## src/rtl/hamming_pkg.sv

```systemverilog
`default_nettype none
// ============================================================================
// Module      : hamming_pkg
// Description : Shared Hamming(12,8) definitions for the encoder and checker:
//               parity equations, syndrome-to-data-bit map, syndrome classes
//               and the checker status FSM states.
// Revision    : 1.0 - initial release
// ============================================================================
package hamming_pkg;

    // Checker status FSM
    typedef enum logic [1:0] {
        ST_OK       = 2'd0,
        ST_DEGRADED = 2'd1,
        ST_ALARM    = 2'd2
    } state_e;

    // What a given syndrome means for the received word
    typedef enum logic [1:0] {
        NONE   = 2'd0,   // clean word
        PARITY = 2'd1,   // a parity bit flipped, data intact
        DATA   = 2'd2,   // a data bit flipped, correctable
        UNCORR = 2'd3    // syndrome points outside the 12-bit codeword
    } syn_class_e;

    // Marker for syndromes that do not address a data bit
    localparam logic [3:0] c_NO_BIT = 4'hF;

    // Indexed by syndrome: which data bit sits at that code position.
    // Data bits live at positions 3,5,6,7,9,10,11,12.
    localparam logic [15:0][3:0] c_SYN2BIT = {
        4'hF, 4'hF, 4'hF, 4'd7,   // 15..12
        4'd6, 4'd5, 4'd4, 4'hF,   // 11..8
        4'd3, 4'd2, 4'd1, 4'hF,   //  7..4
        4'd0, 4'hF, 4'hF, 4'hF    //  3..0
    };

    // Parity equations shared with the upstream encoder
    function automatic logic [3:0] hamming_parity(input logic [7:0] d);
        logic [3:0] p;
        p[0] = d[0] ^ d[1] ^ d[3] ^ d[4] ^ d[6];
        p[1] = d[0] ^ d[2] ^ d[3] ^ d[5] ^ d[6];
        p[2] = d[1] ^ d[2] ^ d[3] ^ d[7];
        p[3] = d[4] ^ d[5] ^ d[6] ^ d[7];
        return p;
    endfunction

endpackage
`default_nettype wire

```

## src/rtl/hamming_syndrome_dec.sv

```systemverilog
`default_nettype none
// ============================================================================
// Module      : hamming_syndrome_dec
// Description : Combinational syndrome decoder: correction mask for the data
//               word and the class of error the syndrome indicates.
// Revision    : 1.0 - initial release
// ============================================================================
module hamming_syndrome_dec
    import hamming_pkg::*;
(
    input  logic [3:0] syndrome_i,
    output logic [7:0] mask_o,
    output syn_class_e class_o
);

    logic [3:0] bit_idx;

    // Classify the syndrome and build a one-hot flip mask for data errors
    always_comb begin
        bit_idx = c_SYN2BIT[syndrome_i];
        mask_o  = '0;
        class_o = NONE;
        if (syndrome_i == 4'd0) begin
            class_o = NONE;
        end else if (syndrome_i > 4'd12) begin
            class_o = UNCORR;
        end else if (bit_idx == c_NO_BIT) begin
            class_o = PARITY;
        end else begin
            class_o                = DATA;
            mask_o[bit_idx[2:0]]   = 1'b1;
        end
    end

endmodule
`default_nettype wire

```

## config.mk

```make
export PLATFORM = ihp-sg13g2
export DESIGN_NAME = hamming_syndrome_dec
export DESIGN_NICKNAME = d
export VERILOG_FILES = /design/src/rtl/hamming_pkg.sv /design/src/rtl/hamming_syndrome_dec.sv
export SDC_FILE = /design/constraint.sdc
export NUM_CORES = 1
export LEC_CHECK = 0
export BUFFER_PORTS_ARGS = -buffer_cell sg13g2_buf_2
export CAP_MARGIN = 40
export CORE_AREA = 18 18 81 84
export DETAILED_ROUTE_END_ITERATION = 7
export DIE_AREA = 0 0 99 102
export GPL_TIMING_DRIVEN = 0
export PLACE_DENSITY = 0.3
export SLEW_MARGIN = 10
export SYNTH_ARGS = -nofsm -noshare
export SYNTH_HDL_FRONTEND = slang
export SYNTH_SLANG_ARGS = --single-unit
```

## constraint.sdc

```tcl
create_clock -name vclk -period 0.8
set_input_delay 0.12 -clock vclk [all_inputs]
set_output_delay 0.12 -clock vclk [all_outputs]
set_load 0.01 [all_outputs]
```

==> results of run 1 <==
-- power groups by stage --
| stage | clock [mW] | sequential, mW | combinational [mW] |
|---|---|---|---|
| floorplan | 0 | 0 | 0.0285 |
| CTS | 0 | 0 | 0.0601 |
| detailed placement | 0 | 0 | 0.0599 |
| global route | 0 | 0 | 0.0650 |
| global placement | 0 | 0 | 0.0597 |
-- cell type report --
type,instances,share of cell area [%]
multi-input cells,22,57.54
repair buffers,14,39.11
inverters,2,3.352
-- layout by cell type, fill, tap and decap left out --
cell type and n:
sg13g2_a21oi_1 1, sg13g2_a22oi_1 1, sg13g2_and2_1 1, sg13g2_and2_2 1, sg13g2_buf_2 14, sg13g2_inv_1 2, sg13g2_nand2_1 3, sg13g2_nand2b_1 2
sg13g2_nand3b_1 1, sg13g2_nor2_1 9, sg13g2_o21ai_1 2, sg13g2_or2_2 1
-- worst max-delay path: stages --
cell and delay [ns]:
sg13g2_buf_2 0.07, sg13g2_and2_2 0.12, sg13g2_o21ai_1 0.06, sg13g2_a22oi_1 0.10
sg13g2_buf_2 0.11
-- through the flow --
| stage | utilization (%) | instances | area (um2) | power [mW] | setup slack, ns |
|---|---|---|---|---|---|
| finish | 8.100 | 38 | 324.8 | 0.05853 | 0.08973 |
| CTS | 8.100 | 38 | 324.8 | 0.06005 | 0.07555 |
| global route | 8.100 | 38 | 324.8 | 0.06501 | 0.02544 |
| detailed placement | 8.100 | 38 | 324.8 | 0.05986 | 0.07488 |
| global placement | 8.100 | 38 | 324.8 | 0.05969 | 0.08488 |
| floorplan | - | 24 | 197.8 | 0.02854 | 0.2889 |
-- routing by layer --
layer	part of all wire [%]	vias up	track usage (%)	routed length, um
Metal1	-	105	-	-
Metal2	71	78	3.385	600
Metal3	29	0	1.189	244
Metal4	0	0	0	0
Metal5	0	-	0	0
-- worst max-delay path by stage --
stage,endpoint,depth (start not counted),start
after floorplan,class_o[0],3,syndrome_i[2]
after global placement,class_o[1],5,syndrome_i[3]
after detailed placement,class_o[1],5,syndrome_i[3]
after CTS,class_o[1],5,syndrome_i[3]
after global routing,class_o[0],5,syndrome_i[2]
final,class_o[1],5,syndrome_i[3]
-- logic make-up (layout without fill, tap and decap cells) --
family	Yosys count	after routing
buffers and inverters	2	16
AND/OR/NAND/NOR	18	18
AO/OA/AOI/OAI	4	4
==> parameters.txt, run 1 <==
Parameter                              Value

Layout
  Number of sequential cells in the layout    0
  Sequential cell area in the final layout    0 um2
  Multi-input gate area    186.9 um2
  Clkbuf count    0
  Count of filler cells inserted in the layout    319
  Synthesis-to-finish area growth    64.22%
  Number of antenna repair diodes    0
  Net total in the final layout    44
  Fraction of final layout cells with drive strength greater than 1    42.11%

Timing
  Final setup TNS    0 ns
  Minimum clock period after layout    0.7103 ns
  Final clock period utilization by the worst path    88.78%
  Pins Over Slew Limit    0
  Slew HR    95.56%
  Number of max-fanout violations in the final report    0
  Final-report setup violation count    0
  Final Hold Violating Endpoints    0
  Post-Route Hold Slack    0.4809 ns
  Worst slew pin tran    0.1114 ns
  Max Fclk    1.408 GHz
  Unrepaired setup endpoints after global routing    false

Power
  Static leakage power    229.4 nW
  Internal power    0.02638 mW
  Sequential cell fraction of total power    0%
  Biggest power consumer among the groups    combinational logic
  Switch Pwr    0.03192 mW
  Part of the total power dissipated in combinational logic    99.6%
  Largest voltage drop on the vdd net    0.0002107 V
  Switching power as a share of total power    54.54%
  Power drawn by the sequential cells    0 mW
  Power per unit of standard cell area    180.2 nW/um2
  Combinational Power    0.0583 mW

Floorplan
  I/O pin count    14
  Area enclosed by the die boundary    10100 um2
  Die outline width    99 um
  Starting Density    4.932%
  Row count    17
  Floorplan core area    4010 um2
  Number of well taps    0
  Die Height    102 um

Worst setup path
  Startpoint types    primary input
  Critical path endpoint category    output pin
  Largest fanout on the critical path    5
  Critical path data required time    0.68 ns
  Setup Crit Path Kind    in -> out
  Worst EP arrival    0.59 ns

Synthesis
  Netlist area before placement    197.8 um2
  Area share of the largest cell type after synthesis    33.03%
  Cell type with the highest aggregate area in the netlist    sg13g2_nor2_1
  Distinct cell type count of the synthesized netlist    11
  Leading cell type by number of instances after synthesis    sg13g2_nor2_1
  Post-synthesis xor/xnor area fraction    0%
  Synth top area cells    sg13g2_nor2_1, sg13g2_nand2_1, sg13g2_nand2b_1
  Synthesized netlist cell count    24
  Combinational family with the most area after synthesis    simple AND/OR/NAND/NOR gates
  Number of warning messages in the yosys log    0
  Compound-gate portion of the synthesized area    19.25%
  Multiplexer area fraction after synthesis    0%
  Number of nets produced by synthesis    28
  Mean instance size in the synthesized netlist    8.240 um2
  Sequential share of the synthesized area    0%
  Fraction of the mapped netlist area in simple logic gates    75.24%
  Most frequent cells after synthesis    sg13g2_nor2_1, sg13g2_nand2_1, sg13g2_inv_1, sg13g2_nand2b_1, sg13g2_o21ai_1

Min path
  Hold Path Class    in -> out
  Worst hold start    syndrome_i[1]
  Worst hold endpoint    mask_o[5]
  Worst Hold Depth    4

Route
  Post-detailed-route wirelength per cell    22.24 um
  Number of optimization iterations in the first detailed-route pass    2
  WL final    845 um
  Via count    183
  Drt initial violations    14
  Number of nets with antenna violations after detailed routing    0
  Count of unresolved DRC violations after routing    0
  Via count normalized by instance count    4.816

Run
  Number of max-cap violations    0

Global routing
  Total Routing Usage GR    1.085%
  Initial antenna violation count    0
  Maximum number of pins on one net before global-route repair    6
  Total overflow reported by the global router    0
  Global-route wire length before repair    1231 um
  Number of global-route vias before repair    184

Clock network
  Number of instances resized during post-cts repair    0
  Setup fix buffers added after clock tree synthesis    0
  Post-CTS Hold Fix Bufs    0

Place
  Routability congestion estimate    0.4355
  Half-perimeter wire length after detailed placement    802.2 um
  Port buffer count    14

Run status
  Result of the run    complete, no violations
Note: power is estimated with default switching activity, not from simulation.
==> run 2, diff against run 1 <==
--- a/config.mk
+++ b/config.mk
@@ -5,6 +5,7 @@
 export SDC_FILE = /design/constraint.sdc
 export NUM_CORES = 1
 export LEC_CHECK = 0
+export ABC_CLOCK_PERIOD_IN_PS = 800
 export BUFFER_PORTS_ARGS = -buffer_cell sg13g2_buf_2
 export CAP_MARGIN = 40
 export CORE_AREA = 18 18 81 84
@@ -12,6 +13,7 @@
 export DIE_AREA = 0 0 99 102
 export GPL_TIMING_DRIVEN = 0
 export PLACE_DENSITY = 0.3
+export RECOVER_POWER = 50
 export SLEW_MARGIN = 10
 export SYNTH_ARGS = -nofsm -noshare
 export SYNTH_HDL_FRONTEND = slang
==> run 2 against run 1 <==
Net effect: worst setup slack about the same; clock-buffer cell count did not move; design area shrank 2.8%; total power fell by 2.2%; combinational power decreased by 2%; routed wire length down 0.12%; critical path depth stayed put; via count is 2.2% higher; first-iteration DRC count grew 21%; largest cell class unchanged.
==> parameters.txt, run 2 (same netlist as run 1, synthesis figures left out) <==
Parameter                              Value

Worst setup path
  Worst EP arrival    0.59 ns (about the same)
  Critical path endpoint category    output pin
  Cell at the slowest stage of the critical path    sg13g2_and2_2
  Slowest cell delay on critical path    0.12 ns (about the same)
  Setup Crit Path Kind    in -> out
  Most used cell along the critical path    sg13g2_buf_2
  Startpoint types    primary input
  Worst setup path startpoint    syndrome_i[3]
  Cell type group with the largest total delay on the critical path    buffers and inverters
  Number of buffers and inverters on the critical path    2 (unchanged)
  Cell-by-cell listing of the critical path    buf_2 -> and2_2 -> o21ai_1 -> a22oi_1 -> buf_2
  Critical path data required time    0.68 ns (about the same)
  Largest fanout on the critical path    5 (unchanged)

Floorplan
  Number of well taps    0 (unchanged)
  Die Height    102 um (unchanged)
  I/O pin count    14 (unchanged)
  Floorplan core area    4010 um2 (unchanged)
  Row count    17 (unchanged)
  Starting Density    4.932% (unchanged)
  Die outline width    99 um (unchanged)
  Area enclosed by the die boundary    10100 um2 (unchanged)

Power
  Part of the total power dissipated in combinational logic    99.6% (about the same)
  Biggest power consumer among the groups    combinational logic
  Static leakage power    229.8 nW (+0.16%)
  Combinational Power    0.0570 mW (-2%)
  Switch Pwr    0.03184 mW (-0.27%)
  Power drawn by the sequential cells    0 mW
  Internal power    0.02515 mW (-4.7%)
  Power per unit of standard cell area    181.2 nW/um2 (+0.57%)
  Switching power as a share of total power    55.65% (+1.1 points)
  Sequential cell fraction of total power    0% (unchanged)
  Largest voltage drop on the vdd net    0.0002107 V (about the same)

Timing
  Number of max-fanout violations in the final report    0 (unchanged)
  Worst slew pin tran    0.1114 ns (-0.000005484 ns)
  Max Fclk    1.408 GHz (about the same)
  Final clock period utilization by the worst path    88.75% (about the same)
  Slew HR    95.56% (about the same)
  Unrepaired setup endpoints after global routing    false
  Minimum clock period after layout    0.7100 ns (-0.0002345 ns)
  Final-report setup violation count    0 (unchanged)
  Post-Route Hold Slack    0.4806 ns (-0.0002900 ns)
  Final setup TNS    0 ns (unchanged)
  Pins Over Slew Limit    0 (unchanged)
  Final Hold Violating Endpoints    0 (unchanged)

Layout
  Net total in the final layout    44 (unchanged)
  Top library cells by usage in the layout, fill and taps aside    sg13g2_nor2_1, sg13g2_buf_2, sg13g2_buf_1
  Fraction of final layout cells with drive strength greater than 1    28.95% (-13 points)
  Count of filler cells inserted in the layout    319 (unchanged)
  Sequential cell area in the final layout    0 um2 (unchanged)
  Clkbuf count    0 (unchanged)
  Synthesis-to-finish area growth    59.63%
  Number of antenna repair diodes    0 (unchanged)
  Number of sequential cells in the layout    0 (unchanged)

Global routing
  Total Routing Usage GR    1.085% (unchanged)
  Initial antenna violation count    0 (unchanged)
  Total overflow reported by the global router    0 (unchanged)
  Global-route wire length before repair    1231 um (unchanged)
  Maximum number of pins on one net before global-route repair    6 (unchanged)
  Number of global-route vias before repair    184 (unchanged)

Route
  Via count    187 (+2.2%)
  Count of unresolved DRC violations after routing    0 (unchanged)
  Post-detailed-route wirelength per cell    22.21 um (-0.12%)
  Number of optimization iterations in the first detailed-route pass    2 (unchanged)
  Drt initial violations    17 (+3)
  WL final    844 um (-0.12%)
  Number of nets with antenna violations after detailed routing    0 (unchanged)
  Via count normalized by instance count    4.921 (+2.2%)

Min path
  Worst hold start    syndrome_i[1]
  Hold Path Class    in -> out

Place
  Routability congestion estimate    0.4355 (unchanged)
  Half-perimeter wire length after detailed placement    802.2 um (unchanged)
  Port buffer count    14 (unchanged)

Run status
  Result of the run    complete, no violations

Clock network
  Number of instances resized during post-cts repair    0 (unchanged)
  Post-CTS Hold Fix Bufs    0 (unchanged)
  Setup fix buffers added after clock tree synthesis    0 (unchanged)

Synthesis
  Number of warning messages in the yosys log    1 (+1)

Run
  Number of max-cap violations    0 (unchanged)
## run 2: final timing paths
kind	slack, ns	cells past startpoint	to
setup / recovery	0.09	5	class_o[1]
hold / removal	0.48	4	mask_o[5]
## run 2: metal layers
metal	vias up	track usage [%]	wire, um
Metal1	105	-	-
Metal2	82	3.385	594
Metal3	0	1.189	250
Metal4	0	0	0
Metal5	-	0	0
## run 2: power groups by stage
stage          logic (mW)  clock network, mW  registers, mW
4_1_cts            0.0601                  0              0
3_3_place_gp       0.0597                  0              0
2_1_floorplan      0.0285                  0              0
5_1_grt            0.0639                  0              0
3_5_place_dp       0.0599                  0              0
## run 2: worst min-delay path, cell delays in order
cell and delay, ns:
sg13g2_buf_2 0.07, sg13g2_nand2_1 0.05, sg13g2_nor2_1 0.04, sg13g2_buf_2 0.08
## run 2: layout make-up
class                      instances  area [um2]  share of cell area (%)
timing repair buffer              14       117.9                   37.36
inverter                           2       10.89                   3.448
multi-input combinational         22       186.9                   59.20
## run 2: metrics by stage
step	util (%)	area (um2)	setup WS, ns	cells	power [mW]
floorplan	-	197.8	0.2889	24	0.02854
global placement	8.100	324.8	0.08488	38	0.05969
detailed placement	8.100	324.8	0.07488	38	0.05986
CTS	8.100	324.8	0.07555	38	0.06005
global route	7.873	315.7	0.02544	38	0.06386
finish	7.873	315.7	0.08997	38	0.05721
